This design was run with a modified .lib file in place of the original IHP SG13G2 PDK's. Gate delays, capacitances and power were changed (see the excerpt below), so these are not the results of the original IHP SG13G2. The PDK's .lef, .gds and wire RC files are unchanged.

### config.mk
export PLATFORM = ihp-sg13g2
export DESIGN_NAME = mem_access_ctrl
export DESIGN_NICKNAME = d
export VERILOG_FILES = /design/src/rtl/mem_access_ctrl_pkg.sv /design/src/rtl/mem_access_ctrl.sv
export SDC_FILE = /design/constraint.sdc
export NUM_CORES = 1
export LEC_CHECK = 0
export ABC_AREA = 1
export BUFFER_PORTS_ARGS = -buffer_cell sg13g2_buf_2
export CAP_MARGIN = 20
export CORE_AREA = 22 22 134 137
export CTS_CLUSTER_SIZE = 5
export DETAILED_ROUTE_END_ITERATION = 8
export DIE_AREA = 0 0 156 159
export LIB_FILES = /design/modified/sg13g2_stdcell_typ_1p20V_25C.lib
export PLACE_DENSITY_LB_ADDON = 0.08
export SLEW_MARGIN = 20
export SYNTH_ARGS = -nofsm -noshare
export SYNTH_HDL_FRONTEND = slang
export SYNTH_SLANG_ARGS = --single-unit
### constraint.sdc
create_clock -name clk -period 4.4 [get_ports clk]
set_input_delay 0.44 -clock clk [delete_from_list [all_inputs] [get_ports clk]]
set_output_delay 0.44 -clock clk [all_outputs]
set_load 0.02 [all_outputs]
### src/rtl/mem_access_ctrl_pkg.sv
// -----------------------------------------------------------------------------
// mem_access_ctrl_pkg
//   Shared constants for the data-memory access controller: default memory
//   geometry, request opcode encodings and FSM state encodings.
// -----------------------------------------------------------------------------
package mem_access_ctrl_pkg;

  // Default memory geometry.
  localparam int unsigned ADDR_WIDTH   = 10;
  localparam int unsigned DATA_WIDTH   = 8;
  localparam int unsigned MEMORY_DEPTH = 1024;

  // Request opcodes. 2'b11 is reserved and rejected with resp_err.
  localparam logic [1:0] MEM_OP_LOAD  = 2'b00;
  localparam logic [1:0] MEM_OP_STORE = 2'b01;
  localparam logic [1:0] MEM_OP_FILL  = 2'b10;

  // FSM states.
  localparam logic [2:0] ST_IDLE  = 3'd0;
  localparam logic [2:0] ST_LOAD  = 3'd1;
  localparam logic [2:0] ST_STORE = 3'd2;
  localparam logic [2:0] ST_FILL  = 3'd3;
  localparam logic [2:0] ST_RESP  = 3'd4;

endpackage : mem_access_ctrl_pkg

### src/rtl/mem_access_ctrl.sv
// -----------------------------------------------------------------------------
// mem_access_ctrl
//   Initiator for a single-port data memory (combinational read, synchronous
//   write). Accepts load / store / fill requests over valid/ready, drives the
//   memory port and returns exactly one response per accepted request.
//
// Ports
//   clk, rst        clock; asynchronous active-high reset
//   req_valid/ready request handshake (ready only while idle)
//   req_op          00 load, 01 store, 10 fill, 11 illegal
//   req_addr        word address (fill: start address)
//   req_wdata       store data / fill pattern
//   req_len         fill word count
//   resp_valid/ready response handshake; response held until accepted
//   resp_rdata      load data, zero otherwise
//   resp_err        request rejected, memory untouched
//   mem_*           memory port (write_en, address, data_in, read_data)
//   busy            controller not idle
// -----------------------------------------------------------------------------
module mem_access_ctrl
  import mem_access_ctrl_pkg::*;
#(
  parameter int unsigned ADDR_W = ADDR_WIDTH,
  parameter int unsigned DATA_W = DATA_WIDTH,
  parameter int unsigned DEPTH  = MEMORY_DEPTH
) (
  input  logic              clk,
  input  logic              rst,
  input  logic              req_valid,
  output logic              req_ready,
  input  logic [1:0]        req_op,
  input  logic [ADDR_W-1:0] req_addr,
  input  logic [DATA_W-1:0] req_wdata,
  input  logic [ADDR_W-1:0] req_len,
  output logic              resp_valid,
  input  logic              resp_ready,
  output logic [DATA_W-1:0] resp_rdata,
  output logic              resp_err,
  output logic              mem_write_en,
  output logic [ADDR_W-1:0] mem_address,
  output logic [DATA_W-1:0] mem_data_in,
  input  logic [DATA_W-1:0] mem_read_data,
  output logic              busy
);

  localparam logic [ADDR_W:0] DEPTH_EXT = (ADDR_W+1)'(DEPTH);

  logic [2:0]        state_q,        state_d;
  logic              req_ready_q,    req_ready_d;
  logic              resp_valid_q,   resp_valid_d;
  logic [DATA_W-1:0] resp_rdata_q,   resp_rdata_d;
  logic              resp_err_q,     resp_err_d;
  logic              mem_write_en_q, mem_write_en_d;
  logic [ADDR_W-1:0] mem_address_q,  mem_address_d;
  logic [DATA_W-1:0] mem_data_in_q,  mem_data_in_d;
  logic [ADDR_W-1:0] fill_left_q,    fill_left_d;   // fill writes remaining after the current one
  logic              busy_q,         busy_d;

  logic              accept;
  logic [ADDR_W:0]   fill_end;

  assign accept = req_valid & req_ready_q;

  // One bit wider than the address so start+len never wraps in the check.
  assign fill_end = {1'b0, req_addr} + {1'b0, req_len};

  always_comb begin
    // NOTE: every variable gets a default here so no path leaves it unassigned
    // (which would infer a latch); holding the flop value is the default.
    state_d        = state_q;
    req_ready_d    = req_ready_q;
    resp_valid_d   = resp_valid_q;
    resp_rdata_d   = resp_rdata_q;
    resp_err_d     = resp_err_q;
    mem_write_en_d = 1'b0;
    mem_address_d  = mem_address_q;
    mem_data_in_d  = mem_data_in_q;
    fill_left_d    = fill_left_q;

    case (state_q)
      ST_IDLE: begin
        // req_ready comes up on the first edge after reset release.
        req_ready_d = 1'b1;
        if (accept) begin
          req_ready_d  = 1'b0;
          resp_rdata_d = '0;
          resp_err_d   = 1'b0;
          case (req_op)
            MEM_OP_LOAD: begin
              mem_address_d = req_addr;
              state_d       = ST_LOAD;
            end
            MEM_OP_STORE: begin
              mem_write_en_d = 1'b1;
              mem_address_d  = req_addr;
              mem_data_in_d  = req_wdata;
              state_d        = ST_STORE;
            end
            MEM_OP_FILL: begin
              if (fill_end > DEPTH_EXT) begin
                resp_err_d   = 1'b1;
                resp_valid_d = 1'b1;
                state_d      = ST_RESP;
              end else if (req_len == '0) begin
                resp_valid_d = 1'b1;
                state_d      = ST_RESP;
              end else begin
                mem_write_en_d = 1'b1;
                mem_address_d  = req_addr;
                mem_data_in_d  = req_wdata;
                fill_left_d    = req_len - ADDR_W'(1);
                state_d        = ST_FILL;
              end
            end
            default: begin
              resp_err_d   = 1'b1;
              resp_valid_d = 1'b1;
              state_d      = ST_RESP;
            end
          endcase
        end
      end

      ST_LOAD: begin
        // Memory read is combinational on mem_address, valid this cycle.
        resp_rdata_d = mem_read_data;
        resp_valid_d = 1'b1;
        state_d      = ST_RESP;
      end

      ST_STORE: begin
        resp_valid_d = 1'b1;
        state_d      = ST_RESP;
      end

      ST_FILL: begin
        if (fill_left_q == '0) begin
          resp_valid_d = 1'b1;
          state_d      = ST_RESP;
        end else begin
          mem_write_en_d = 1'b1;
          mem_address_d  = mem_address_q + ADDR_W'(1);
          fill_left_d    = fill_left_q - ADDR_W'(1);
        end
      end

      ST_RESP: begin
        if (resp_ready) begin
          resp_valid_d = 1'b0;
          req_ready_d  = 1'b1;
          state_d      = ST_IDLE;
        end
      end

      default: begin
        state_d     = ST_IDLE;
        req_ready_d = 1'b0;
      end
    endcase

    busy_d = (state_d != ST_IDLE);
  end

  // NOTE: sequential state uses non-blocking assignments only, so every flop
  // samples the pre-edge value of the others regardless of statement order.
  always_ff @(posedge clk or posedge rst) begin
    if (rst) begin
      state_q        <= ST_IDLE;
      req_ready_q    <= 1'b0;
      resp_valid_q   <= 1'b0;
      resp_rdata_q   <= '0;
      resp_err_q     <= 1'b0;
      mem_write_en_q <= 1'b0;
      mem_address_q  <= '0;
      mem_data_in_q  <= '0;
      fill_left_q    <= '0;
      busy_q         <= 1'b0;
    end else begin
      state_q        <= state_d;
      req_ready_q    <= req_ready_d;
      resp_valid_q   <= resp_valid_d;
      resp_rdata_q   <= resp_rdata_d;
      resp_err_q     <= resp_err_d;
      mem_write_en_q <= mem_write_en_d;
      mem_address_q  <= mem_address_d;
      mem_data_in_q  <= mem_data_in_d;
      fill_left_q    <= fill_left_d;
      busy_q         <= busy_d;
    end
  end

  assign req_ready    = req_ready_q;
  assign resp_valid   = resp_valid_q;
  assign resp_rdata   = resp_rdata_q;
  assign resp_err     = resp_err_q;
  assign mem_write_en = mem_write_en_q;
  assign mem_address  = mem_address_q;
  assign mem_data_in  = mem_data_in_q;
  assign busy         = busy_q;

endmodule : mem_access_ctrl

### ihp-sg13g2_excerpts/config.mk
# Excerpt of ihp-sg13g2/config.mk
# A value set with ?= is a default, which the design's own settings replace.
export DONT_USE_CELLS += \
sg13g2_lgcp_1 \
sg13g2_sighold \
sg13g2_slgcp_1 \
sg13g2_dfrbp_2
export IO_PLACER_V ?= Metal2
export IO_PLACER_H ?= Metal3
export CORE_MARGIN ?= 17.5
export PLACE_DENSITY ?= 0.65
export MIN_ROUTING_LAYER    ?= Metal2
export MAX_ROUTING_LAYER    ?= Metal5
### ihp-sg13g2_excerpts/tech.lef
# Excerpt of ihp-sg13g2/lef/sg13g2_tech.lef
LAYER Metal1
  TYPE ROUTING ;
  DIRECTION HORIZONTAL ;
  PITCH 0.42 ;
  WIDTH 0.16 ;
END Metal1
LAYER Metal2
  TYPE ROUTING ;
  DIRECTION VERTICAL ;
  PITCH 0.48 ;
  WIDTH 0.20 ;
END Metal2
LAYER Metal3
  TYPE ROUTING ;
  DIRECTION HORIZONTAL ;
  PITCH 0.42 ;
  WIDTH 0.20 ;
END Metal3
LAYER Metal4
  TYPE ROUTING ;
  DIRECTION VERTICAL ;
  PITCH 0.48 ;
  WIDTH 0.20 ;
END Metal4
LAYER Metal5
  TYPE ROUTING ;
  DIRECTION HORIZONTAL ;
  PITCH 0.42 ;
  WIDTH 0.20 ;
END Metal5
# Excerpt of ihp-sg13g2/lef/sg13g2_stdcell.lef
SITE CoreSite
  CLASS CORE ;
  SIZE 0.48 BY 3.78 ;
END CoreSite
### ihp-sg13g2_excerpts/setRC.tcl
# Excerpt of ihp-sg13g2/setRC.tcl
# Resistance in kohm and capacitance in pF, per um of wire. Final timing uses extracted values instead.
set_layer_rc -layer Metal2 -resistance 2.53519E-03 -capacitance 1.69121E-04
set_layer_rc -layer Metal3 -resistance 1.54329E-03 -capacitance 1.82832E-04
set_layer_rc -layer Metal4 -resistance 6.31424E-04 -capacitance 1.66454E-04
set_layer_rc -layer Metal5 -resistance 6.84051E-04 -capacitance 8.57431E-05
set_wire_rc -signal -resistance 2.07259E-03 -capacitance 1.73072E-04
set_wire_rc -clock -resistance 2.48603E-03 -capacitance 1.44812E-04
### ihp-sg13g2_excerpts/modified/cells.lib
/* modified .lib (not the original values) */
/* An excerpt, not the whole library; the values are the modified ones that the flow read. Cells:
   for some kinds of gate, the type with the most instances after synthesis of run 1. It also covers
   part of the worst setup path after synthesis of run 1. Delay tables are given for some arcs of
   that path, cut to the rows and columns near its slews and loads. Of an arc's conditions, only
   those that set its delay on the path are kept. Further tables are examples, with their first few
   index points only. Other cells, attributes and tables are omitted. */
/* /design/modified/sg13g2_stdcell_typ_1p20V_25C.lib (modified) */
library (sg13g2_stdcell_typ_1p20V_25C) {
  delay_model : table_lookup;
  capacitive_load_unit (1,pf);
  leakage_power_unit : "1pW";
  time_unit : "1ns";
  voltage_unit : "1V";
  nom_voltage : 1.2;
  power_lut_template (POWER_7x7ds1) {
    variable_1 : input_transition_time;
    variable_2 : total_output_net_capacitance;
  }
  lu_table_template (TIMING_DELAY_7x7ds1) {
    variable_1 : input_net_transition;
    variable_2 : total_output_net_capacitance;
  }
  power_lut_template (passive_POWER_7x1ds1) {
    variable_1 : input_transition_time;
  }
  cell (sg13g2_a22oi_1) {
    area : 10.8486;
    cell_leakage_power : 216.629;
    pin (Y) {
      direction : "output";
      function : "!((A1*A2)+(B1*B2))";
      max_capacitance : 0.3;
      timing () {
        related_pin : "A1";
        timing_sense : negative_unate;
        timing_type : combinational;
        cell_rise (TIMING_DELAY_7x7ds1) {
          index_1 ("0.0186, 0.0966");
          index_2 ("0.001, 0.0234, 0.039");
          values ( \
            "0.0594828, 0.204105, 0.303315", \
            "0.0902308, 0.240742, 0.340362" \
          );
        }
      }
    }
    pin (A1) {
      direction : "input";
      capacitance : 0.00291739;
    }
    pin (A2) {
      direction : "input";
      capacitance : 0.00290995;
    }
    pin (B1) {
      direction : "input";
      capacitance : 0.0028556;
    }
    pin (B2) {
      direction : "input";
      capacitance : 0.00283447;
    }
  }
  cell (sg13g2_and3_1) {
    area : 12.7008;
    cell_leakage_power : 123.196;
    pin (X) {
      direction : "output";
      function : "(A*B*C)";
      max_capacitance : 0.3;
      timing () {
        related_pin : "A";
        timing_sense : positive_unate;
        timing_type : combinational;
        cell_rise (TIMING_DELAY_7x7ds1) {
          index_1 ("0.0186, 0.0966, 0.174");
          index_2 ("0.001, 0.0234");
          values ( \
            "0.0952944, 0.175438", \
            "0.129002, 0.209687", \
            "0.15354, 0.235852" \
          );
        }
      }
    }
    pin (A) {
      direction : "input";
      capacitance : 0.00253572;
    }
    pin (B) {
      direction : "input";
      capacitance : 0.00251441;
    }
    pin (C) {
      direction : "input";
      capacitance : 0.00252248;
    }
  }
  cell (sg13g2_buf_1) {
    area : 7.2576;
    cell_leakage_power : 161.063;
    pin (X) {
      direction : "output";
      function : "A";
      max_capacitance : 0.3;
      timing () {
        related_pin : "A";
        timing_sense : positive_unate;
        timing_type : combinational;
        cell_rise (TIMING_DELAY_7x7ds1) {
          index_1 ("0.0186, 0.0966");
          index_2 ("0.001, 0.0234, 0.039");
          values ( \
            "0.0323056, 0.0749548, 0.103279", \
            "0.0539333, 0.0969982, 0.125369" \
          );
        }
      }
    }
    pin (A) {
      direction : "input";
      capacitance : 0.00210495;
    }
  }
  cell (sg13g2_dfrbpq_1) {
    area : 48.9888;
    cell_leakage_power : 791.3;
    pin (Q) {
      direction : "output";
      function : "IQ";
      max_capacitance : 0.3;
      timing () {
        related_pin : "CLK";
        timing_sense : non_unate;
        timing_type : rising_edge;
        cell_rise (TIMING_DELAY_7x7ds1) {
          index_1 ("0.0186, 0.0966");
          index_2 ("0.001, 0.0234");
          values ( \
            "0.175069, 0.248143", \
            "0.217149, 0.290866" \
          );
        }
      }
    }
    pin (CLK) {
      direction : "input";
      capacitance : 0.00288047;
      internal_power () {
        rise_power (passive_POWER_7x1ds1) {
          index_1 ("0.0186, 0.0966");
          values ( \
            "0.0118201, 0.0114067" \
          );
        }
      }
    }
    pin (D) {
      direction : "input";
      capacitance : 0.0014764;
    }
    pin (RESET_B) {
      direction : "input";
      capacitance : 0.00529013;
    }
    ff (IQ,IQN) {
      clear : "RESET_B'";
      clocked_on : "CLK";
      next_state : "D";
    }
  }
  cell (sg13g2_inv_1) {
    area : 5.4432;
    cell_leakage_power : 76.2339;
    pin (Y) {
      direction : "output";
      function : "!(A)";
      max_capacitance : 0.3;
      timing () {
        related_pin : "A";
        timing_sense : negative_unate;
        timing_type : combinational;
        cell_rise (TIMING_DELAY_7x7ds1) {
          index_1 ("0.0186, 0.0966");
          index_2 ("0.001, 0.0234, 0.039");
          values ( \
            "0.0220042, 0.0908397, 0.137107", \
            "0.0426217, 0.136296, 0.184406" \
          );
        }
      }
    }
    pin (A) {
      direction : "input";
      capacitance : 0.00341227;
    }
  }
  cell (sg13g2_nand2_1) {
    area : 7.2576;
    cell_leakage_power : 104.807;
    pin (Y) {
      direction : "output";
      function : "!(A*B)";
      max_capacitance : 0.3;
      timing () {
        related_pin : "A";
        timing_sense : negative_unate;
        timing_type : combinational;
        cell_rise (TIMING_DELAY_7x7ds1) {
          index_1 ("0.0186, 0.0966");
          index_2 ("0.001, 0.0234, 0.039");
          values ( \
            "0.0179472, 0.0686196, 0.102776", \
            "0.0345274, 0.102315, 0.13769" \
          );
        }
      }
      internal_power () {
        related_pin : "B";
        rise_power (POWER_7x7ds1) {
          index_1 ("0.0186, 0.0966");
          index_2 ("0.001, 0.0234, 0.039");
          values ( \
            "0.00276214, 0.00297105, 0.0029361", \
            "0.00254612, 0.00277829, 0.00278565" \
          );
        }
      }
    }
    pin (A) {
      direction : "input";
      capacitance : 0.00375171;
    }
    pin (B) {
      direction : "input";
      capacitance : 0.00387156;
    }
  }
  cell (sg13g2_nand2_2) {
    area : 10.8864;
    pin (Y) {
      direction : "output";
      function : "!(A*B)";
      max_capacitance : 0.6;
      timing () {
        related_pin : "A";
        timing_sense : negative_unate;
        timing_type : combinational;
        cell_rise (TIMING_DELAY_7x7ds1) {
          index_1 ("0.0186, 0.0966");
          index_2 ("0.001, 0.0468, 0.078");
          values ( \
            "0.0161514, 0.0684875, 0.102752", \
            "0.0307878, 0.102188, 0.137642" \
          );
        }
      }
    }
    pin (A) {
      direction : "input";
      capacitance : 0.00726911;
    }
    pin (B) {
      direction : "input";
      capacitance : 0.00742707;
    }
  }
  cell (sg13g2_nand3_1) {
    area : 9.072;
    pin (Y) {
      direction : "output";
      function : "!(A*B*C)";
      max_capacitance : 0.3;
      timing () {
        related_pin : "A";
        timing_sense : negative_unate;
        timing_type : combinational;
        cell_rise (TIMING_DELAY_7x7ds1) {
          index_1 ("0.0186, 0.0966");
          index_2 ("0.001, 0.0234");
          values ( \
            "0.0202387, 0.0706159", \
            "0.0389424, 0.104571" \
          );
        }
      }
    }
    pin (A) {
      direction : "input";
      capacitance : 0.0037437;
    }
    pin (B) {
      direction : "input";
      capacitance : 0.00391234;
    }
    pin (C) {
      direction : "input";
      capacitance : 0.00387292;
    }
  }
  cell (sg13g2_nor2_1) {
    area : 7.2576;
    cell_leakage_power : 90.3866;
    pin (Y) {
      direction : "output";
      function : "!(A+B)";
      max_capacitance : 0.3;
    }
    pin (A) {
      direction : "input";
      capacitance : 0.00361841;
    }
    pin (B) {
      direction : "input";
      capacitance : 0.00347368;
    }
  }
  cell (sg13g2_nor2_2) {
    area : 10.8864;
    pin (Y) {
      direction : "output";
      function : "!(A+B)";
      max_capacitance : 0.3;
      timing () {
        related_pin : "B";
        timing_sense : negative_unate;
        timing_type : combinational;
        cell_rise (TIMING_DELAY_7x7ds1) {
          index_1 ("0.0186, 0.0966");
          index_2 ("0.001, 0.0234, 0.039");
          values ( \
            "0.0282654, 0.0903787, 0.131927", \
            "0.0469423, 0.12125, 0.163732" \
          );
        }
      }
    }
    pin (A) {
      direction : "input";
      capacitance : 0.00690595;
    }
    pin (B) {
      direction : "input";
      capacitance : 0.00666914;
    }
  }
  cell (sg13g2_o21ai_1) {
    area : 9.072;
    cell_leakage_power : 183.628;
    pin (Y) {
      direction : "output";
      function : "!((A1+A2)*B1)";
      max_capacitance : 0.3;
      timing () {
        related_pin : "A1";
        timing_sense : negative_unate;
        timing_type : combinational;
        cell_rise (TIMING_DELAY_7x7ds1) {
          index_1 ("0.0186, 0.0966, 0.174");
          index_2 ("0.001, 0.0234");
          values ( \
            "0.0441154, 0.147594", \
            "0.0629299, 0.168981", \
            "0.0751634, 0.187285" \
          );
        }
      }
      internal_power () {
        related_pin : "B1";
        rise_power (POWER_7x7ds1) {
          index_1 ("0.0186, 0.0966, 0.174");
          index_2 ("0.001, 0.0234");
          values ( \
            "0.00283087, 0.00368933", \
            "0.0025745, 0.00329479", \
            "0.00282236, 0.00305299" \
          );
        }
      }
    }
    pin (A1) {
      direction : "input";
      capacitance : 0.00401214;
    }
    pin (A2) {
      direction : "input";
      capacitance : 0.00397531;
    }
    pin (B1) {
      direction : "input";
      capacitance : 0.00381946;
    }
  }
  cell (sg13g2_or2_1) {
    area : 9.072;
    cell_leakage_power : 89.6181;
    pin (X) {
      direction : "output";
      function : "(A+B)";
      max_capacitance : 0.3;
      timing () {
        related_pin : "A";
        timing_sense : positive_unate;
        timing_type : combinational;
        cell_rise (TIMING_DELAY_7x7ds1) {
          index_1 ("0.0186, 0.0966");
          index_2 ("0.001, 0.0234");
          values ( \
            "0.047348, 0.102766", \
            "0.0785655, 0.134424" \
          );
        }
      }
    }
    pin (A) {
      direction : "input";
      capacitance : 0.00306125;
    }
    pin (B) {
      direction : "input";
      capacitance : 0.00284843;
    }
  }
  cell (sg13g2_xnor2_1) {
    area : 14.5152;
    cell_leakage_power : 149.971;
    pin (Y) {
      direction : "output";
      function : "!(A^B)";
      max_capacitance : 0.3;
      timing () {
        related_pin : "B";
        timing_sense : positive_unate;
        timing_type : combinational;
        when : "A";
        cell_fall (TIMING_DELAY_7x7ds1) {
          index_1 ("0.0186, 0.0966, 0.174");
          index_2 ("0.001, 0.0234, 0.039");
          values ( \
            "0.0539549, 0.122393, 0.170109", \
            "0.0779685, 0.148216, 0.196097", \
            "0.093561, 0.164676, 0.212541" \
          );
        }
      }
    }
    pin (A) {
      direction : "input";
      capacitance : 0.00567801;
    }
    pin (B) {
      direction : "input";
      capacitance : 0.00513919;
    }
  }
}
The following results are with the modified .lib, not the original.
Cells and area after synthesis of run 1, for the excerpt's cell types
{"cell_type": "nand2_1", "count": 109, "total_area_um2": 791.1}
{"cell_type": "o21ai_1", "count": 49, "total_area_um2": 444.5}
{"cell_type": "dfrbpq_1", "count": 43, "total_area_um2": 2106.5}
{"cell_type": "nand3_1", "count": 31, "total_area_um2": 281.2}
{"cell_type": "inv_1", "count": 30, "total_area_um2": 163.3}
{"cell_type": "xnor2_1", "count": 13, "total_area_um2": 188.7}
{"cell_type": "nand2_2", "count": 13, "total_area_um2": 141.5}
{"cell_type": "nor2_1", "count": 12, "total_area_um2": 87.1}
{"cell_type": "buf_1", "count": 5, "total_area_um2": 36.3}
{"cell_type": "nor2_2", "count": 3, "total_area_um2": 32.7}
{"cell_type": "a22oi_1", "count": 2, "total_area_um2": 21.7}
{"cell_type": "or2_1", "count": 2, "total_area_um2": 18.1}
{"cell_type": "and3_1", "count": 1, "total_area_um2": 12.7}
{"cell_type": "other types (12)", "count": 54, "total_area_um2": 589.7}
{"cell_type": "all cells", "count": 367, "total_area_um2": 4915.1}

Slew, load and delay along the worst setup path after synthesis of run 1
OpenSTA, ideal clock, no wires.
{"block": "synth_launch", "path_type": "input -> register", "port_arrival_ns": 0.4400}
{"cell_type": "nand2_2", "pins": "B to Y", "edge_in_out": "rise to fall", "input_transition_ns": 0.0000, "load_pF": 0.0076, "arc_delay_ns": 0.0331}
{"cell_type": "o21ai_1", "pins": "A1 to Y", "edge_in_out": "fall to rise", "input_transition_ns": 0.0256, "load_pF": 0.0091, "arc_delay_ns": 0.0832}
{"cell_type": "nand2_1", "pins": "A to Y", "edge_in_out": "rise to fall", "input_transition_ns": 0.0826, "load_pF": 0.0111, "arc_delay_ns": 0.0775}
{"cell_type": "nand3_1", "pins": "A to Y", "edge_in_out": "fall to rise", "input_transition_ns": 0.0654, "load_pF": 0.0038, "arc_delay_ns": 0.0389}
{"cell_type": "nand2_1", "pins": "A to Y", "edge_in_out": "rise to fall", "input_transition_ns": 0.0337, "load_pF": 0.0072, "arc_delay_ns": 0.0485}
{"cell_type": "nand2_2", "pins": "A to Y", "edge_in_out": "fall to rise", "input_transition_ns": 0.0461, "load_pF": 0.0127, "arc_delay_ns": 0.0363}
{"cell_type": "nand2_2", "pins": "A to Y", "edge_in_out": "rise to fall", "input_transition_ns": 0.0336, "load_pF": 0.0108, "arc_delay_ns": 0.0429}
{"cell_type": "nand2_2", "pins": "A to Y", "edge_in_out": "fall to rise", "input_transition_ns": 0.0415, "load_pF": 0.0090, "arc_delay_ns": 0.0305}
{"cell_type": "nand2_1", "pins": "A to Y", "edge_in_out": "rise to fall", "input_transition_ns": 0.0303, "load_pF": 0.0037, "arc_delay_ns": 0.0357}
{"cell_type": "nand2_1", "pins": "A to Y", "edge_in_out": "fall to rise", "input_transition_ns": 0.0282, "load_pF": 0.0074, "arc_delay_ns": 0.0350}
{"cell_type": "nand2_2", "pins": "A to Y", "edge_in_out": "rise to fall", "input_transition_ns": 0.0350, "load_pF": 0.0122, "arc_delay_ns": 0.0457}
{"cell_type": "xnor2_1", "pins": "B to Y", "edge_in_out": "fall to fall", "input_transition_ns": 0.0401, "load_pF": 0.0065, "arc_delay_ns": 0.0775}
{"cell_type": "nor2_2", "pins": "B to Y", "edge_in_out": "fall to rise", "input_transition_ns": 0.0447, "load_pF": 0.0074, "arc_delay_ns": 0.0534}
{"cell_type": "nand2_2", "pins": "A to Y", "edge_in_out": "rise to fall", "input_transition_ns": 0.0480, "load_pF": 0.0072, "arc_delay_ns": 0.0397}
{"cell_type": "nand2_2", "pins": "A to Y", "edge_in_out": "fall to rise", "input_transition_ns": 0.0308, "load_pF": 0.0139, "arc_delay_ns": 0.0341}
{"cell_type": "nand3_1", "pins": "A to Y", "edge_in_out": "rise to fall", "input_transition_ns": 0.0350, "load_pF": 0.0108, "arc_delay_ns": 0.0871}
{"cell_type": "nand2_2", "pins": "A to Y", "edge_in_out": "fall to rise", "input_transition_ns": 0.0907, "load_pF": 0.0377, "arc_delay_ns": 0.0858}
{"cell_type": "nand2_2", "pins": "A to Y", "edge_in_out": "rise to fall", "input_transition_ns": 0.0747, "load_pF": 0.0333, "arc_delay_ns": 0.0981}
{"cell_type": "nand2_1", "pins": "A to Y", "edge_in_out": "fall to rise", "input_transition_ns": 0.0935, "load_pF": 0.0038, "arc_delay_ns": 0.0423}
{"cell_type": "nand2_1", "pins": "A to Y", "edge_in_out": "rise to fall", "input_transition_ns": 0.0339, "load_pF": 0.0015, "arc_delay_ns": 0.0290}
{"block": "synth_path_end", "arrival_time_ns": 1.4942, "required_time_ns": 4.2684, "setup_slack_ns": 2.7741}

The following results are with the modified .lib, not the original.
==> metrics.md, run 1 <==
| Metric | Value |
|---|---|
| Post_cts resized | `0` |
| Most common cell after layout, fill and taps aside | `nand2_1` |
| #FFs+latches synth | `43` |
| Die ar. | `~25000 sq um` |
| # rows | `30` |
| Post-Place Cells | `449` |
| Post-DRT Antenna Nets | `0` |
| Post-Route WL | `around 10000 microns` |
| DRT Pass-1 Iters | `4` |
| Post-Syn Area per Cell | `between 10 and 15 sq um` |
| Util after Layout | `0.456` |
| Clock Root Buffer | `buf_4` |
| Metal3 routed WL | `4520 microns` |
| Die W | `156 microns` |
| Layout Cell Area excl Fill | `between 5000 and 6000 sq um` |
| Hold Buf Count CTS | `0` |
| Gr ovfl total | `0` |
| Iteration-0 DRC Markers | `between 100 and 150` |
| Slew headroom | `0.907` |
| N_diodes | `0` |
| Maximum buffer depth of the clock tree | `2` |
| CP startpoint | `req_addr[0]` |
| Worst-Margin Slew | `234 ps` |
| I/O Pins | `73` |
| Metal4 wire length | `262 microns` |
| Metal4 Use GR | `0.00200` |
| CP Data Required Time | `between 4000 and 5000 ps` |
| Final Non-Filler Cells | `463` |
| WP data arrival | `1860 ps` |
| Startpoint class of the critical path | `primary input` |
| Worst skew pair latency | `roughly 140 ps` |
| Distinct cells, synth | `25` |
| Post-CTS Setup Inserts | `0` |
| Pwr Total | `around 1.6 mW` |
| Min Tclk post-route | `1860 ps` |
| Post-synthesis sequential area ratio | `0.429` |
| Die Height | `~160 microns` |
| F_max | `about 0.54 GHz` |
| Initial antenna violation count | `0` |
| Clock Skews | `about 6.8 ps` |
| Tapcell Cnt | `0` |
| HPWL after DPL | `approximately 8200 microns` |
| Cell taking the most area after synthesis | `dfrbpq_1` |
| Metal3 usage | `0.0951` |
| Buffers on Ports | `between 70 and 80` |
| Status | `finished, final reports clean` |
| Period utilisation layout | `0.423` |
| TritonCTS buffer count | `9` |
| Worst hold path type | `reg -> reg` |
| Pleak | `between 300 and 400 nW` |
| First-pass GRT wire length | `about 16000 microns` |
| Critical Path End Type | `register` |
| VDD IR max | `4.34 mV` |
| MaxCap Viol Count | `0` |
| Unrepaired setup endpoints after global routing | `no` |
| Crit Path Category | `in -> reg` |
| Total GRT Usage | `0.0571` |
| Placement Cell Area | `about 5600 sq um` |
| Initial core utilization | `0.388` |
| Share of cells above drive strength 1 | `0.218` |
| Area Overhead vs Synth | `17.7%` |
| Max-fanout violation count | `0` |
| Leading cell types in the layout, fill and taps excluded | `nand2_1 (109), buf_2 (72), o21ai_1 (49)` |
| Vias in the first global route | `around 2700` |
| Post-synth top area share | `0.429` |
| Post-route DRC | `0` |
| Routability congestion estimate | `roughly 0.51` |
| GR Metal2 Demand/Resource | `0.136` |
| Setup violators final | `0` |
| Final hold viol count | `0` |
| GR peak layer | `Metal2` |
| Setup_tns | `0 ps` |
| Crit path setup slack, layout | `between 2000 and 3000 ps` |
| Routed via count | `2519` |
| Mapped Area | `approximately 5000 sq um` |
| Area contributors post-synth | `dfrbpq_1 (43%), nand2_1 (16%), o21ai_1 (9.0%)` |
| Critical R2R Launch | `mem_write_en$_DFF_PP0_` |
| Avg WL per Cell | `between 20 and 25 microns` |
| Largest net degree at the start of global routing | `9` |
| Clock transition at the registers of the reported paths | `~30 ps` |
| Worst slack at placement | `2400 ps` |
| Core area | `roughly 13000 sq um` |
| Final net count | `502` |
| Metal2 WL | `approximately 5300 microns` |
| Synth warnings | `1` |
| Via/cell ratio | `~5.4` |
| CTS sink cnt | `between 40 and 50` |
| Cells after Synth | `367` |
| CTS tree | `built` |
| Worst hold slack | `292 ps` |
| H-tree levels | `3` |
| Critical path fanouts, max | `8` |
| Pwr Density | `about 280 nW/um^2` |
| Mapped Nets | `approximately 410` |
| Hold Path Origin | `resp_rdata[3]$_DFFE_PP0P_` |
| Slew Viols, Final | `0` |
registers in the layout, summed over array words and instances (netlist names), 2 cells and up:
register / count
fill_left_q: 10
mem_address: 10
mem_data_in: 8
resp_rdata: 8
state_q: 2
routing by layer:
| metal | part of all wire | up-vias |
|---|---|---|
| Metal5 | 0 | - |
| Metal1 | - | 1405 |
| Metal3 | 0.45 | 30 |
| Metal4 | 0.026 | 0 |
| Metal2 | 0.52 | 1084 |
Yosys cell counts:
cell type,count
nand2_1,109
o21ai_1,49
dfrbpq_1,43
nand3_1,31
inv_1,30
nand2b_1,17
nand2_2,13
xnor2_1,13
nor2_1,12
xor2_1,11
nor2b_1,7
buf_1,5
nor4_1,4
buf_2,3
nor2_2,3
nor2b_2,3
a21oi_1,2
a22oi_1,2
nand3b_1,2
nand4_1,2
or2_1,2
a21o_1,1
and3_1,1
buf_4,1
inv_4,1
worst paths after layout:
check,to,slack [ps],cells past startpoint
min in group asynchronous,fill_left_q[9]$_DFFE_PP0P_,560,2
hold / removal,resp_rdata[3]$_DFFE_PP0P_,290,2
setup reg to reg,mem_address[4]$_DFFE_PP0P_,2680,11
max in group asynchronous,mem_address[0]$_DFFE_PP0P_,3380,5
setup / recovery,mem_address[4]$_DFFE_PP0P_,2540,20
hold reg to reg,resp_rdata[3]$_DFFE_PP0P_,290,2
power breakdown:
group	switching, mW	internal [mW]
logic	0.293	0.260
clock network	0.0959	0.0955
registers	0.0840	0.820
cell families (layout without fill, tap and decap cells):
family,Yosys count,count (layout),synth area share
simple gates,206,206,0.348
compound gates,54,54,0.101
flops,43,43,0.429
buf+inv,40,136,0.0513
xor+xnor,24,24,0.0709
worst max-delay path: stages:
cell and delay (ps):
buf_2 50, nand2_2 40, o21ai_1 100, nand2_1 100, nand3_1 60, nand2_1 50
nand2_1 30, nand3_1 70, nor2_1 70, nor2b_1 100, nand2_1 60, nor2_2 60
nand2_2 40, nand2_2 40, nand2_1 70, nand2_1 40, nand2b_1 140, buf_1 120
buf_1 100, o21ai_1 70
layout make-up:
cell class                 instances  area (sq um)
inverter                          31           174
clock inverter                     5          27.2
timing repair buffer              91           791
fill                             809          6900
clock buffer                       9           131
sequential                        43          2110
multi-input combinational        284          2560
No activity file was read; power rests on OpenSTA's default activity.
==> run 2, diff against run 1 <==
ABC_AREA = 0   (was 1)
CORE_AREA = 22 22 140 143   (was 22 22 134 137)
DIE_AREA = 0 0 162 165   (was 0 0 156 159)
clock period = 1.7 ns   (was 4.4 ns; I/O delays follow)
The following results are with the modified .lib, not the original.
==> run 2 against run 1 <==
Net effect:
- synthesized cell count rose by 9.0%
- highest routed layer unchanged
- area after synthesis rose by 11%
- total power rose to 2.6 times the previous value
- sequential share of layout area fell by 4.0 points
- critical path type unchanged
- final cell count rose by 10%
- clock skew fell by 4.4 ps
==> metrics.md, run 2 <==
| Metric | Value |
|---|---|
| Status | `finished, final reports clean` |
| CTS tree | `built` |
| Routability congestion estimate | `between 0.5 and 0.6` |
| CP endpoint | `mem_data_in[7]$_DFFE_PP0P_` |
| Critical Path End Type | `register` |
| Mapped Area | `between 5000 and 6000 sq um` |
| N_diodes | `0` |
| Leading cell types in the layout, fill and taps excluded | `buf_2 (73), nor2_1 (44), a21oi_1 (44)` |
| Hold Buf Count CTS | `0` |
| HPWL after DPL | `9730 microns` |
| Vias in the first global route | `3114` |
| Buffers on Ports | `slightly above 70` |
| Maximum buffer depth of the clock tree | `2` |
| Clock transition at the registers of the reported paths | `about 30 ps` |
| Final net count | `roughly 550` |
| DRT Pass-1 Iters | `4` |
| Synth top cells by count | `a21oi_1 (47), nor2_1 (44), dfrbpq_1 (43), o21ai_1 (43), nand2_1 (26)` |
| H-tree levels | `3` |
| Slack of the worst reg-to-reg path | `170 ps` |
| CP Data Required Time | `between 1500 and 2000 ps` |
| Worst hold path type | `in -> reg` |
| Most common cell after layout, fill and taps aside | `buf_2` |
| Reg2Reg Depth | `9` |
| Die W | `between 150 and 200 microns` |
| Core area | `about 14000 sq um` |
| Share of cells above drive strength 1 | `0.190` |
| Fillers | `approximately 870` |
| Metal4 wire length | `184 microns` |
| Initial antenna violation count | `0` |
| Min Tclk post-route | `about 1600 ps` |
| Max-fanout violation count | `0` |
| Compound-gate portion of the synthesized area | `0.214` |
| Main combinational cell family by area after synthesis | `simple AND/OR/NAND/NOR gates` |
| Tapcell Cnt | `0` |
| #FFs+latches synth | `43` |
| Unrepaired setup endpoints after global routing | `no` |
| Proportion of synthesized area in mux cells | `0.0466` |
| Slew Viols, Final | `0` |
| Routed via count | `approximately 3100` |
| Avg WL per Cell | `~23 microns` |
| CP startpoint | `req_addr[1]` |
| Pwr Total | `~4.3 mW` |
| Critical path fanouts, max | `8` |
| Cell taking the most area after synthesis | `dfrbpq_1` |
| Crit Path Category | `in -> reg` |
| Total GRT Usage | `0.0614` |
| WP data arrival | `1590 ps` |
| Worst R2R End | `mem_address[9]$_DFFE_PP0P_` |
| F_max | `0.632 GHz` |
| Post-synth top area share | `0.386` |
| VDD IR max | `8.59 mV` |
| Period utilisation layout | `0.931` |
| Post-Syn Area per Cell | `around 14 sq um` |
| Gr ovfl total | `0` |
| Pwr Density | `~660 nW/um^2` |
| Post-route DRC | `0` |
| Slew headroom | `0.901` |
| Simple-Gate Fraction of Synth Area | `0.263` |
| Post-DRT Antenna Nets | `0` |
| Area contributors post-synth | `dfrbpq_1 (39%), a21oi_1 (7.8%), o21ai_1 (7.2%)` |
| Pleak | `401 nW` |
| MaxCap Viol Count | `0` |
| First-pass GRT wire length | `18900 microns` |
| Area Overhead vs Synth | `19.4%` |
| Metal3 routed WL | `between 5000 and 6000 microns` |
| Critical R2R Launch | `mem_address[1]$_DFFE_PP0P_` |
| Top_reg_cell synth | `dfrbpq_1` |
| Setup violators final | `0` |
| Most frequent cell after synthesis | `a21oi_1` |
| I/O Pins | `between 70 and 80` |
| Largest net degree at the start of global routing | `9` |
| Worst skew pair latency | `roughly 140 ps` |
| # rows | `31` |
| Post-Place Cells | `approximately 500` |
| Cells after Synth | `400` |
| Worst-Margin Slew | `roughly 250 ps` |
| Distinct cells, synth | `32` |
| Clock Root Buffer | `buf_4` |
| Final hold viol count | `0` |
| Die ar. | `26700 sq um` |
| Clock Skews | `2.38 ps` |
| Mapped Nets | `442` |
| Final Non-Filler Cells | `approximately 500` |
| Iteration-0 DRC Markers | `162` |
| Via/cell ratio | `roughly 6.0` |
| Startpoint class of the critical path | `primary input` |
| Metal2 WL | `6120 microns` |
| Initial core utilization | `0.396` |
| Util after Layout | `0.472` |
| Post-Route WL | `approximately 12000 microns` |
| Post-synthesis sequential area ratio | `0.386` |
| Worst hold slack | `between 200 and 250 ps` |
| Post-synthesis xor/xnor area fraction | `0.0293` |
| CTS sink cnt | `43` |
| Die Height | `approximately 170 microns` |
| TritonCTS buffer count | `9` |
| Synth warnings | `1` |
-- run 2: cell count changes in the layout (fill, tap and decap cells not counted), moves of 14 or more --
cell / delta
nand2_1: -83
a21oi_1: +42
nor2_1: +32
buf_1: +23
nor3_1: +15
mux2_1: +14
-- run 2: kinds of logic after synthesis --
logic type,after synthesis
AOI/OAI and AO/OA,119
xor gates and xnor gates,11
buffers and inverters,48
DFF,43
muxes,14
and+or+nand+nor,165
-- run 2: layer usage --
metal | vias up | global-route usage | share of wire
Metal1 | 1634 | - | -
Metal2 | 1380 | 0.149 | 0.51
Metal3 | 49 | 0.103 | 0.47
Metal4 | 0 | 0 | 0.015
Metal5 | - | 0 | 0
-- run 2: power breakdown --
part	total [mW]	internal, mW	switching (mW)
Clock	0.495	0.247	0.248
Sequential	2.36	2.13	0.234
Combinational	1.46	0.749	0.708
-- run 2: stage by stage --
| step | area, sq um | TNS [ps] | setup WS (ps) |
|---|---|---|---|
| global placement | 6330 | -167 | -21.7 |
| finish | 6510 | 0 | 118 |
| detailed placement | 6330 | -945 | -94.0 |
| floorplan | 5470 | -1.20 | -1.20 |
| global route | 6510 | 0 | 11.8 |
| CTS | 6480 | 0 | 51.3 |
-- run 2: worst min path at each step --
stage | to | cells past startpoint | slack (ps) | start
floorplan | resp_err$_DFFE_PP0P_ | 2 | 270 | req_op[1]
global placement | resp_err$_DFFE_PP0P_ | 2 | 290 | resp_err$_DFFE_PP0P_
detailed placement | resp_err$_DFFE_PP0P_ | 2 | 290 | resp_err$_DFFE_PP0P_
CTS | resp_err$_DFFE_PP0P_ | 3 | 190 | req_op[1]
global route | resp_err$_DFFE_PP0P_ | 3 | 200 | req_op[1]
finish | resp_err$_DFFE_PP0P_ | 3 | 200 | req_op[1]
-- run 2: what timing repair did --
item                       in CTS  in global routing
setup buffers                   0                  1
resized for setup               0                  3
setup endpoints to repair       0                 19
-- run 2: cell type report --
cell class,instances,area (sq um),share of cell area
inverters,23,127,0.0195
clock buffers,9,131,0.0201
repair buffers,121,1080,0.166
flip-flops and latches,43,2110,0.324
multi-input cells,309,3040,0.467
clock inverters,5,27.2,0.00418
-- run 2: critical path: stages --
cell and delay [ps]:
buf_2 60, nand3_1 100, a21oi_2 140, a21o_2 180, a21o_1 130, nand4_1 110
a221oi_1 110, buf_2 70, a21oi_2 110, nor3_2 120, o21ai_1 80, buf_8 70
mux2_1 140
==> run 3, diff against run 2 <==
clock period = 1.8 ns   (was 1.7 ns; I/O delays follow)
The following results are with the modified .lib, not the original.
==> run 3 against run 2 <==
Net effect:
- combinational power down 9%
- count of clock-buffer cells in the layout did not move
- final cell count fell by 2.2%
- design area is 2.5% lower
- register-to-register slack gained 100 ps
- sequential cell count is the same
- critical path depth stayed put
- setup slack got worse by 6.1 ps
- die area unchanged
- utilization down 1.2 points
- critical endpoint is now mem_data_in[2]$_DFFE_PP0P_
- largest cell class unchanged
==> metrics.md, run 3 (synthesis gave the netlist of run 2 again) <==
| Metric | Value |
|---|---|
| Status | `finished, final reports clean` |
| Routability congestion estimate | `0.499` |
| Largest net degree at the start of global routing | `9` |
| N_diodes | `0` |
| CP Data Required Time | `about 1800 ps` |
| Clock Skews | `3.78 ps` |
| Buffers on Ports | `72` |
| Psw | `roughly 1.1 mW` |
| Critical path fanouts, max | `8` |
| Pwr Density | `approximately 630 nW/um^2` |
| Initial antenna violation count | `0` |
| Metal3 routed WL | `between 5000 and 6000 microns` |
| F_max | `between 0.5 and 0.6 GHz` |
| Clk network pwr share | `0.115` |
| Layout Cell Area excl Fill | `6350 sq um` |
| Slew headroom | `0.908` |
| Critical Path End Type | `register` |
| Period utilisation layout | `0.938` |
| MaxCap Viol Count | `0` |
| Metal4 wire length | `~220 microns` |
| CTS tree | `built` |
| Placement Cell Area | `6170 sq um` |
| First-pass GRT wire length | `18700 microns` |
| TritonCTS buffer count | `9` |
| Most common cell after layout, fill and taps aside | `buf_2` |
| CP startpoint | `req_addr[0]` |
| Crit Path Category | `in -> reg` |
| Avg WL per Cell | `about 24 microns` |
| Startpoint class of the critical path | `primary input` |
| Crit-path cells | `buf_2 > nand3_1 > a21oi_2 > a21oi_1 > o21ai_1 > nand4_1 > a221oi_1 > buf_2 > a21oi_2 > nor3_1 > o21ai_1 > buf_2 > mux2_1` |
| Tapcell Cnt | `0` |
| Post-route DRC | `0` |
| Die Height | `~170 microns` |
| Share of cells above drive strength 1 | `0.182` |
| Switch share | `0.277` |
| Fillers | `roughly 880` |
| Die W | `between 150 and 200 microns` |
| Worst skew pair latency | `between 100 and 150 ps` |
| Core area | `13800 sq um` |
| CP endpoint | `mem_data_in[2]$_DFFE_PP0P_` |
| Clock transition at the registers of the reported paths | `around 30 ps` |
| Gr ovfl total | `0` |
| Crit-path slowest cell | `a221oi_1` |
| HPWL after DPL | `9880 microns` |
| Routed via count | `about 3000` |
| Hold Buf Count CTS | `0` |
| Slew Viols, Final | `0` |
| CP bufs+invs | `3` |
| Slack of the worst reg-to-reg path | `270 ps` |
| Worst hold path type | `in -> reg` |
| Util after Layout | `0.461` |
| DRT Pass-1 Iters | `4` |
| Max stage delay on crit path | `180 ps` |
| # rows | `31` |
| H-tree levels | `3` |
| Worst-Margin Slew | `between 200 and 250 ps` |
| Min Tclk post-route | `approximately 1700 ps` |
| Die ar. | `26700 sq um` |
| Metal2 WL | `~6300 microns` |
| Leading cell types in the layout, fill and taps excluded | `buf_2 (77), a21oi_1 (47), nor2_1 (44)` |
| Seq pwr share | `0.555` |
| Reg2Reg Depth | `9` |
| Critical R2R Launch | `mem_address[0]$_DFFE_PP0P_` |
| Maximum buffer depth of the clock tree | `2` |
| Iteration-0 DRC Markers | `between 150 and 200` |
| Initial core utilization | `0.396` |
| Via/cell ratio | `between 6 and 7` |
| Max-fanout violation count | `0` |
| WP data arrival | `approximately 1700 ps` |
| Pint | `2.91 mW` |
| CP top delay family | `compound AO/OA/AOI/OAI gates` |
| CTS sink cnt | `43` |
| Comb pwr share | `0.330` |
| Area Overhead vs Synth | `16.4%` |
| Pleak | `just over 400 nW` |
| Final net count | `roughly 540` |
| Worst hold slack | `~220 ps` |
| I/O Pins | `73` |
| Setup violators final | `0` |
| Final hold viol count | `0` |
| Total GRT Usage | `0.0610` |
| Clock Root Buffer | `buf_4` |
| Post-Route WL | `12100 microns` |
| Post-DRT Antenna Nets | `0` |
| VDD IR max | `7.82 mV` |
| Critical path's most frequent cell | `buf_2` |
| Levels on crit path | `13` |
| Worst R2R End | `mem_address[9]$_DFFE_PP0P_` |
| Vias in the first global route | `roughly 3000` |
run 3: cell count changes in the layout (fill, tap and decap cells not counted), sizes merged:
cell / previous run / this run
buf: 130 / 119
run 3: layer usage:
metal   vias up  share of wire  GRT usage
Metal1     1617              -          -
Metal2     1335           0.52      0.151
Metal3       43           0.46     0.0988
Metal4        2          0.018   0.000873
Metal5        -        0.00050          0
run 3: tightest hold or removal path, stage by stage:
cell and delay (ps):
buf_2 40, a22oi_1 60, inv_1 40
run 3: layout make-up:
type | count | area, sq um | share of cell area
Multi-Input combinational cell | 309 | 3010 | 0.475
Sequential cell | 43 | 2110 | 0.332
Timing Repair Buffer | 110 | 945 | 0.149
Clock buffer | 9 | 131 | 0.0206
Inverter | 23 | 125 | 0.0197
Clock inverter | 5 | 27.2 | 0.00429
run 3: metrics by stage:
stage | power, mW | worst slack (ps) | setup TNS (ps) | cells
after CTS | 4.07 | 34.7 | 0 | 496
final | 4.03 | 112 | 0 | 499
after global placement | 3.58 | 21.6 | 0 | 482
after detailed placement | 3.60 | -118 | -1780 | 482
after floorplan | 3.09 | 23.4 | 0 | 400
after global routing | 4.25 | -0.975 | -0.975 | 499
run 3: how the worst min path moves through the flow:
| stage | slack [ps] | endpoint | start | cells past startpoint |
|---|---|---|---|---|
| final | 220 | resp_rdata[6]$_DFFE_PP0P_ | mem_read_data[6] | 3 |
| after global routing | 200 | mem_data_in[0]$_DFFE_PP0P_ | req_wdata[0] | 2 |
| after CTS | 210 | resp_err$_DFFE_PP0P_ | req_op[1] | 3 |
| after detailed placement | 290 | resp_err$_DFFE_PP0P_ | resp_err$_DFFE_PP0P_ | 2 |
| after global placement | 280 | resp_err$_DFFE_PP0P_ | resp_err$_DFFE_PP0P_ | 2 |
| after floorplan | 280 | resp_err$_DFFE_PP0P_ | req_op[1] | 2 |
run 3: power groups by stage:
stage	logic, mW	registers (mW)	clock network, mW
3_3_place_gp	1.34	2.24	0
3_5_place_dp	1.35	2.25	0
2_1_floorplan	0.717	2.37	0
4_1_cts	1.35	2.24	0.482
5_1_grt	1.45	2.28	0.522
6_report	1.33	2.23	0.463
run 3: repair_timing:
| item | 4_1_cts | 5_1_grt |
|---|---|---|
| setup buffers | 0 | 3 |
| gates resized for setup | 0 | 0 |
| endpoints found under the hold margin | 0 | 0 |
| setup endpoints to repair | 0 | 24 |
